**src/rtl/pipe_ctrl_pkg.sv**
```systemverilog
// pipe_ctrl_pkg: shared FSM state encodings and register constants for pipeline control
package pipe_ctrl_pkg;
   typedef enum logic [1:0] {
      RUN      = 2'd0,
      MEM_WAIT = 2'd1,
      FLUSH    = 2'd2
   } state_t;
   localparam logic [4:0] REG_ZERO = 5'd0;
endpackage

```
**src/rtl/hazard_detect.sv**
```systemverilog
// hazard_detect: combinational load-use compare between the load in EX and the instruction in ID
//   rs_i, rt_i       source fields of the ID instruction
//   uses_rt_i        ID instruction actually reads rt
//   ex_re_i          load in EX
//   ex_regwrite_i    EX instruction writes the register file
//   ex_write_reg_i   destination of the EX instruction
//   lu_o             load-use hazard present
module hazard_detect
   import pipe_ctrl_pkg::*;
(
   input  logic [4:0] rs_i,
   input  logic [4:0] rt_i,
   input  logic       uses_rt_i,
   input  logic       ex_re_i,
   input  logic       ex_regwrite_i,
   input  logic [4:0] ex_write_reg_i,
   output logic       lu_o
);
   // $0 is hardwired, so a load targeting it never creates a dependency
   assign lu_o = ex_re_i & ex_regwrite_i & (ex_write_reg_i != REG_ZERO) &
                 ((ex_write_reg_i == rs_i) | (uses_rt_i & (ex_write_reg_i == rt_i)));
endmodule

```
**src/rtl/pipe_hazard_ctrl.sv**
```systemverilog
// pipe_hazard_ctrl: stall/flush sequencing for the 5-stage pipeline (load-use, redirect, memory wait)
//   clock, resetn                  rising-edge clock, synchronous active-low reset
//   id_rs, id_rt, id_uses_rt       ID instruction operands
//   ex_re, ex_regwrite, ex_write_reg  EX instruction (load / destination)
//   br_taken, jump                 redirect resolved this cycle
//   mem_req, mem_ready             data-memory handshake
//   stall_pc, stall_id, stall_ex   hold controls
//   flush_id, flush_ex             bubble controls for IF/ID and ID/EX
//   mem_timeout                    pulse when a memory wait is aborted
//   state_o, stall_cnt             debug state and saturating PC-stall counter
module pipe_hazard_ctrl
   import pipe_ctrl_pkg::*;
#(
   parameter int FLUSH_CYCLES = 1,
   parameter int MEM_TIMEOUT  = 64,
   parameter int CNT_W        = 16
) (
   input  logic             clock,
   input  logic             resetn,
   input  logic [4:0]       id_rs,
   input  logic [4:0]       id_rt,
   input  logic             id_uses_rt,
   input  logic             ex_re,
   input  logic             ex_regwrite,
   input  logic [4:0]       ex_write_reg,
   input  logic             br_taken,
   input  logic             jump,
   input  logic             mem_req,
   input  logic             mem_ready,
   output logic             stall_pc,
   output logic             stall_id,
   output logic             stall_ex,
   output logic             flush_id,
   output logic             flush_ex,
   output logic             mem_timeout,
   output logic [1:0]       state_o,
   output logic [CNT_W-1:0] stall_cnt
);
   localparam int FW = $clog2(FLUSH_CYCLES) + 1;
   localparam int WW = $clog2(MEM_TIMEOUT) + 1;
   state_t           state_q, state_d;
   logic [FW-1:0]    fcnt_q, fcnt_d;
   logic [WW-1:0]    wcnt_q, wcnt_d;
   logic [CNT_W-1:0] cnt_q;
   logic             lu, rd, mem_wait;
   hazard_detect u_hd (
      .rs_i           (id_rs),
      .rt_i           (id_rt),
      .uses_rt_i      (id_uses_rt),
      .ex_re_i        (ex_re),
      .ex_regwrite_i  (ex_regwrite),
      .ex_write_reg_i (ex_write_reg),
      .lu_o           (lu)
   );
   assign rd        = br_taken | jump;
   assign mem_wait  = mem_req & ~mem_ready;
   assign state_o   = state_q;
   assign stall_cnt = cnt_q;
   always_comb begin
      state_d     = state_q;
      fcnt_d      = fcnt_q;
      wcnt_d      = wcnt_q;
      stall_pc    = 1'b0;
      stall_id    = 1'b0;
      stall_ex    = 1'b0;
      flush_id    = 1'b0;
      flush_ex    = 1'b0;
      mem_timeout = 1'b0;
      if (!resetn) begin
         flush_id = 1'b1;
         flush_ex = 1'b1;
      end else begin
         case (state_q)
            RUN: begin
               if (mem_wait) begin
                  {stall_pc, stall_id, stall_ex} = 3'b111;
                  state_d = MEM_WAIT;
                  wcnt_d  = WW'(1);
               end else if (rd) begin
                  {flush_id, flush_ex} = 2'b11;
                  if (FLUSH_CYCLES > 1) begin
                     state_d = FLUSH;
                     fcnt_d  = FW'(FLUSH_CYCLES - 1);
                  end
               end else if (lu) begin
                  {stall_pc, stall_id, flush_ex} = 3'b111;
               end
            end
            MEM_WAIT: begin
               {stall_pc, stall_id, stall_ex} = 3'b111;
               wcnt_d = wcnt_q + 1'b1;
               if (mem_ready) begin
                  state_d = RUN;
               end else if (wcnt_q == WW'(MEM_TIMEOUT - 1)) begin
                  mem_timeout = 1'b1;
                  flush_ex    = 1'b1;
                  state_d     = RUN;
               end
            end
            FLUSH: begin
               // a new memory wait takes priority and drops the remaining bubbles
               if (mem_wait) begin
                  {stall_pc, stall_id, stall_ex} = 3'b111;
                  state_d = MEM_WAIT;
                  wcnt_d  = WW'(1);
               end else begin
                  flush_id = 1'b1;
                  fcnt_d   = fcnt_q - 1'b1;
                  state_d  = (fcnt_q == FW'(1)) ? RUN : FLUSH;
               end
            end
            default: state_d = RUN;
         endcase
      end
   end
   always_ff @(posedge clock) begin
      if (!resetn) begin
         state_q <= RUN;
         fcnt_q  <= '0;
         wcnt_q  <= '0;
         cnt_q   <= '0;
      end else begin
         state_q <= state_d;
         fcnt_q  <= fcnt_d;
         wcnt_q  <= wcnt_d;
         if (stall_pc && cnt_q != '1)
            cnt_q <= cnt_q + 1'b1;
      end
   end
endmodule

```
**config.mk**
```make
export PLATFORM = asap7
export DESIGN_NAME = pipe_hazard_ctrl
export DESIGN_NICKNAME = d
export VERILOG_FILES = /design/src/rtl/pipe_ctrl_pkg.sv /design/src/rtl/hazard_detect.sv /design/src/rtl/pipe_hazard_ctrl.sv
export SDC_FILE = /design/constraint.sdc
export NUM_CORES = 1
export LEC_CHECK = 0
export ABC_AREA = 1
export BUFFER_PORTS_ARGS = -buffer_cell BUFx2_ASAP7_75t_R
export CORE_UTILIZATION = 40
export CORNER = WC
export DETAILED_ROUTE_END_ITERATION = 7
export PLACE_DENSITY = 0.7
export SLEW_MARGIN = 15
export SYNTH_ARGS = -nofsm -noshare
export SYNTH_HDL_FRONTEND = slang
export SYNTH_SLANG_ARGS = --single-unit
```
**constraint.sdc**
```tcl
# times in ps, capacitances in fF
create_clock -name clock -period 1340 [get_ports clock]
set_clock_uncertainty 20 [all_clocks]
set_input_delay 67 -clock clock [delete_from_list [all_inputs] [get_ports clock]]
set_output_delay 67 -clock clock [all_outputs]
set_load 2 [all_outputs]
```
==> results of run 1 <==
## cells in the final DEF (no fill, tap or decap), drive strengths merged
master   n
XNOR2    6
OAI21   18
XOR2    16
OR2      1
NOR3     3
OR3      2
NOR2    17
OA211    2
AO21     6
AND2     5
INV     35
NAND3   24
AND4     3
DFFHQN  26
OA21     5
AO32     2
NAND2    8
AOI21   21
AOI221   1
OAI22    1
AND3     5
BUF     53
## state kept, by name, summed over array words and instances, names as in the netlist
name	count
fcnt_q	1
stall_cnt	16
state_o	2
wcnt_q	7
## cells in the mapped netlist
cell,instances
AND2x2,5
AND3x1,4
AND3x2,1
AND4x1,3
AO21x1,6
AO32x1,2
AOI21x1,21
AOI221x1,1
BUFx10,1
BUFx12f,1
BUFx2,6
BUFx6f,3
DFFHQNx1,26
INVx1,30
INVx2,4
INVx3,1
NAND2x1,7
NAND2x2,1
NAND3x1,22
NAND3x2,2
NOR2x1,12
NOR2x2,5
NOR3x1,1
NOR3x2,2
OA211x2,2
OA21x2,5
OAI21x1,18
OAI22x1,1
OR2x2,1
OR3x1,2
XNOR2x2,6
XOR2x2,16
## stage by stage
stage               power [uW]  cells  utilization  setup slack (ps)
floorplan                 25.0    218            -               881
global placement          26.4    317        0.466               799
detailed placement        26.5    317        0.466               796
CTS                       34.3    322        0.472               734
global route              35.2    322        0.472               707
finish                    34.1    322        0.472               737
## area by class of cell
type                       instances  area [um2]  share of cell area
tap                               62        1.81              0.0536
sequential                        26        7.58               0.225
clock buffer                       4       0.335             0.00995
timing repair buffer              49        3.57               0.106
inverter                          35        1.63              0.0484
multi-input combinational        146        18.8               0.557
## final timing paths
kind | start | to | cells after the start
worst min-delay path | resetn | wcnt_q[4] | 2
worst max-delay path | state_o[1] | stall_pc | 8
worst min register to register | wcnt_q[5] | wcnt_q[5] | 1
worst max register to register | stall_cnt[0] | stall_cnt[4] | 8
## kinds of logic (layout without fill, tap and decap cells)
| group | count (synthesis) | in the layout | share of synthesized area |
|---|---|---|---|
| AND/OR/NAND/NOR | 68 | 68 | 0.302 |
| flip-flops | 26 | 26 | 0.259 |
| AO/OA/AOI/OAI | 56 | 56 | 0.218 |
| buffers and inverters | 46 | 88 | 0.101 |
| XOR/XNOR | 22 | 22 | 0.120 |
## routing by layer
metal / vias to the layer above / track usage
M1: 792 / -
M2: 1002 / 0.119
M3: 72 / 0.119
M4: 33 / 0.0226
M5: 0 / 0.0179
M6: 0 / 0
M7: - / 0
## power by group through the flow
| stage | Sequential [uW] | Combinational (uW) | Clock [uW] |
|---|---|---|---|
| 6_report | 18.6 | 7.18 | 8.38 |
| 5_1_grt | 18.6 | 7.54 | 9.10 |
| 2_1_floorplan | 19.3 | 5.70 | 0 |
| 4_1_cts | 18.6 | 7.22 | 8.49 |
| 3_3_place_gp | 19.3 | 7.13 | 0 |
| 3_5_place_dp | 19.3 | 7.17 | 0 |
## worst max-delay path: cells and delay by family, from the launching register on
family	cells	cell delay (ps)
buffers and inverters	4	211
DFF	1	115
AOI/OAI and AO/OA	1	12
and+or+nand+nor	3	99
==> impl_metrics.json, run 1 <==
{
  "status": "complete, no violations",
  "grt_max_degree": 22,
  "cts_resized": 0,
  "yosysUniqueCellTypes": 32,
  "slew_viol_final": 0,
  "ant_nets": 0,
  "yosys.area.top_type": "DFFHQNx1",
  "hold_class": "in2reg",
  "synth_top_area_frac": 0.259,
  "setup_viol": 0,
  "diodes": 0,
  "fin_area_um2": 33.7,
  "tightest_slew_ps": 248,
  "combPwrFrac": 0.211,
  "grt_pass1_vias": 1919,
  "die_h_um": 10.6,
  "final_layout_size_suffix_gt1_frac": 0.404,
  "wl_m4_um": 34,
  "yosysWarnings": 1,
  "route.vias.total": 1899,
  "clockBufferDepth": 2,
  "required_ps": 1253,
  "dp_hpwl_um": 384,
  "fp.dieW_um": 10.6,
  "cts.sinks": 26,
  "critPathMaxStageDelay_ps": 115,
  "ios": 48,
  "synthCells": 218,
  "drc": 0,
  "wl_m3_um": 245,
  "m2_length_um": 179,
  "cts_root_buf": "BUFx2",
  "cts_setup_buffers": 0,
  "min_period_ps": 603,
  "row_count": 31,
  "yosys-top-cells-area": "DFFHQNx1, NAND3x1, XOR2x2",
  "die_area_um2": 112,
  "fin_hold_ws_ps": 9.42,
  "drt_iter0_drc": 46,
  "synth_seq_cells": 26,
  "p_clk_frac": 0.246,
  "powerDensity_mw_per_mm2": 1010,
  "worst_setup_hold_path_clk_slew_ps": 68,
  "vias_per_cell": 5.90,
  "crit_type": "reg2out",
  "vdd_drop_max_mv": 0.447,
  "slowest_stage": "DFFHQNx1",
  "p_seq_frac": 0.544,
  "port_buffers": 47,
  "dr.pass1.iters": 3,
  "max_slew_margin": 0.224,
  "netlist_area_um2": 29.3,
  "maxCapViolCount": 0,
  "grt_pass1_wl_um": 837,
  "reg2reg_setup_slack_ps": 835,
  "clk_latency_ps": 76,
  "mappedNetlistNets": 242,
  "drt_wl_total_um": 482,
  "start_kind": "flop",
  "fin_nets": 285,
  "timing.final.crit_share": 0.450,
  "hold_viol": 0,
  "gr-total-overflow": 0,
  "numCtsBuffers": 3,
  "hold_buffers": 1,
  "h-tree-depth": 1,
  "switchingPower_uw": 9.45,
  "core_um2": 71.4,
  "areaGrowthSynthToFinish_pct": 15.0,
  "top_layer": "M5",
  "cts_tree": "built",
  "swShare": 0.277,
  "grt_usage": 0.0573,
  "p_int_uw": 24.3,
  "synth_area_per_cell_um2": 0.134,
  "cpMostUsedCell": "NOR2x2",
  "gp_congestion": 0.506,
  "leakagePower_uw": 0.389,
  "cp_max_fo": 18,
  "seq_area_frac_synth": 0.259,
  "start_util": 0.411,
  "crit_chain": "INVx3, NOR2x2, NOR2x2, NOR2x2, INVx2, OAI21x1, BUFx2, BUFx2",
  "cp.arrival_ps": 516,
  "grt_setup_unrepaired": "no",
  "wire_per_inst_um": 1.50,
  "fmax_ghz": 1.66,
  "place_area_um2": 33.3,
  "finalSetupTns_ps": 0,
  "cp-end-kind": "output port",
  "fillCellCount": 363
}
Power figures use the tool's default switching activity.
==> run 2: changes to the inputs <==
--- a/config.mk
+++ b/config.mk
@@ -10,7 +10,7 @@
 export CORE_UTILIZATION = 40
 export CORNER = WC
 export DETAILED_ROUTE_END_ITERATION = 7
-export PLACE_DENSITY = 0.7
+export PLACE_DENSITY = 0.72
 export SLEW_MARGIN = 15
 export SYNTH_ARGS = -nofsm -noshare
 export SYNTH_HDL_FRONTEND = slang
==> constraint.sdc (replaced) <==
# times in ps, capacitances in fF
create_clock -name clock -period 540 [get_ports clock]
set_clock_uncertainty 20 [all_clocks]
set_input_delay 27 -clock clock [delete_from_list [all_inputs] [get_ports clock]]
set_output_delay 27 -clock clock [all_outputs]
set_load 2 [all_outputs]
==> run 2 against run 1 <==
Net effect: sequential cell count unchanged; via count up 3.4%; highest routed layer unchanged; first-iteration DRC count shrank 17%.
==> impl_metrics.json, run 2 (synthesized netlist as in run 1, its figures left out) <==
{
  "status": "complete, no violations",
  "gp_congestion": 0.496,
  "powerDensity_mw_per_mm2": 2390,
  "wire_per_inst_um": 1.47,
  "clockBufferDepth": 2,
  "ant_nets": 0,
  "crit_end": "flush_ex",
  "grt_pass1_wl_um": 831,
  "fp.dieW_um": 10.6,
  "cp-startpoint": "wcnt_q[1]",
  "dp_hpwl_um": 390,
  "cp_max_fo": 3,
  "required_ps": 493,
  "cts.sinks": 26,
  "cts_root_buf": "BUFx2",
  "gr-total-overflow": 0,
  "finalSetupTns_ps": 0,
  "swShare": 0.291,
  "layout_commonest_cell": "BUFx2",
  "grt_setup_unrepaired": "no",
  "grt_max_degree": 21,
  "ios": 48,
  "largest_reg_flops": 16,
  "route.vias.total": 1964,
  "wl_m3_um": 245,
  "timing.rr.end": "stall_cnt[2]",
  "core_um2": 71.4,
  "p_clk_frac": 0.234,
  "numCtsBuffers": 3,
  "hold_class": "in2reg",
  "p_seq_frac": 0.548,
  "reg2reg_setup_slack_ps": 45,
  "finalPower_uw": 83.9,
  "worst_setup_hold_path_clk_slew_ps": 78,
  "hp-start": "mem_req",
  "start_kind": "flop",
  "drt_wl_total_um": 500,
  "hold_viol": 0,
  "row_count": 31,
  "regToRegStartpoint": "stall_cnt[0]",
  "cp.arrival_ps": 472,
  "p_int_uw": 59.0,
  "slew_viol_final": 0,
  "timing.final.crit_share": 0.961,
  "h-tree-depth": 1,
  "die_h_um": 10.6,
  "vias_per_cell": 5.78,
  "combPwrFrac": 0.219,
  "grt_pass1_vias": 1910,
  "cts_tree": "built",
  "fmax_ghz": 1.93,
  "start_util": 0.411,
  "diodes": 0,
  "max_slew_margin": 0.323,
  "switchingPower_uw": 24.4,
  "leakagePower_uw": 0.421,
  "fin_nets": 303,
  "tightest_slew_ps": 217,
  "m2_length_um": 189,
  "port_buffers": 47,
  "areaGrowthSynthToFinish_pct": 19.9,
  "final_layout_size_suffix_gt1_frac": 0.446,
  "setup_viol": 0,
  "grt_usage": 0.0569,
  "reg2regPathDepth": 9,
  "drt_iter0_drc": 38,
  "dr.pass1.iters": 4,
  "drc": 0,
  "cp-end-kind": "output port",
  "crit_type": "reg2out",
  "min_period_ps": 519,
  "wl_m4_um": 36,
  "final_cell_mix": "BUFx2, INVx1, DFFHQNx1",
  "maxCapViolCount": 0,
  "vdd_drop_max_mv": 0.717,
  "clk_latency_ps": 80,
  "die_area_um2": 112
}
## run 2: changes by cell type in the layout (fill, tap and decap cells not counted), sizes merged
cell | before | now
INV | 35 | 36
BUF | 53 | 70
## run 2: power groups by stage
stage / Clock, uW / Sequential (uW) / Combinational (uW)
final: 19.6 / 45.9 / 18.3
after global routing: 21.3 / 46.0 / 19.2
after CTS: 19.9 / 45.9 / 18.5
after detailed placement: 0 / 47.8 / 17.6
after global placement: 0 / 47.8 / 17.5
after floorplan: 0 / 47.8 / 13.7
## run 2: layout make-up
type	count	area, um2
Inverter	35	1.63
Fill cell	386	36.3
Timing Repair Buffer	67	5.04
Sequential cell	26	7.58
Clock inverter	1	0.0729
Multi-Input combinational cell	146	18.8
Tap cell	62	1.81
Clock buffer	3	0.219
## run 2: repair_timing
| action | in CTS | in global routing |
|---|---|---|
| hold buffers | 8 | 0 |
| setup buffers | 1 | 8 |
| gates resized for setup | 0 | 1 |
| pin swaps | 0 | 3 |
| endpoints found under the hold margin | 8 | 0 |
| setup endpoints to repair | 1 | 3 |
## run 2: worst max-delay path, cell delays in order (launching register included)
cell and delay [ps]:
DFFHQNx1 102, NOR2x1 30, NAND2x1 25, OR2x2 47, NOR2x1 27, AND3x2 51
NAND2x1 20, OA21x2 40, NAND2x1 15, BUFx2 33
## run 2: how the worst min path moves through the flow
stage            endpoint  cells after the start  slack (ps)
6_report       state_o[1]                      5          19
5_1_grt        state_o[1]                      5          17
4_1_cts        state_o[1]                      5          17
3_5_place_dp   state_o[0]                      3          55
3_3_place_gp   state_o[0]                      3          54
2_1_floorplan  state_o[0]                      2          24
## run 2: metal layers
layer | part of all wire | vias to the layer above | track usage
M1 | - | 828 | -
M7 | 0 | - | 0
M5 | 0.056 | 0 | 0.0205
M2 | 0.38 | 1024 | 0.116
M4 | 0.072 | 32 | 0.0208
M3 | 0.49 | 80 | 0.118
M6 | 0 | 0 | 0
## run 2: through the flow
| step | worst slack [ps] | hold slack (ps) | std cells | util | cell area [um2] |
|---|---|---|---|---|---|
| 3_3_place_gp | 48.4 | 54.2 | 319 | 0.468 | 33.4 |
| 5_1_grt | 0.754 | 16.8 | 340 | 0.492 | 35.2 |
| 2_1_floorplan | 80.9 | 24.5 | 218 | - | 29.3 |
| 4_1_cts | 3.38 | 16.9 | 332 | 0.482 | 34.4 |
| 3_5_place_dp | 45.1 | 55.2 | 319 | 0.468 | 33.4 |
| 6_report | 21.1 | 19.0 | 340 | 0.492 | 35.2 |
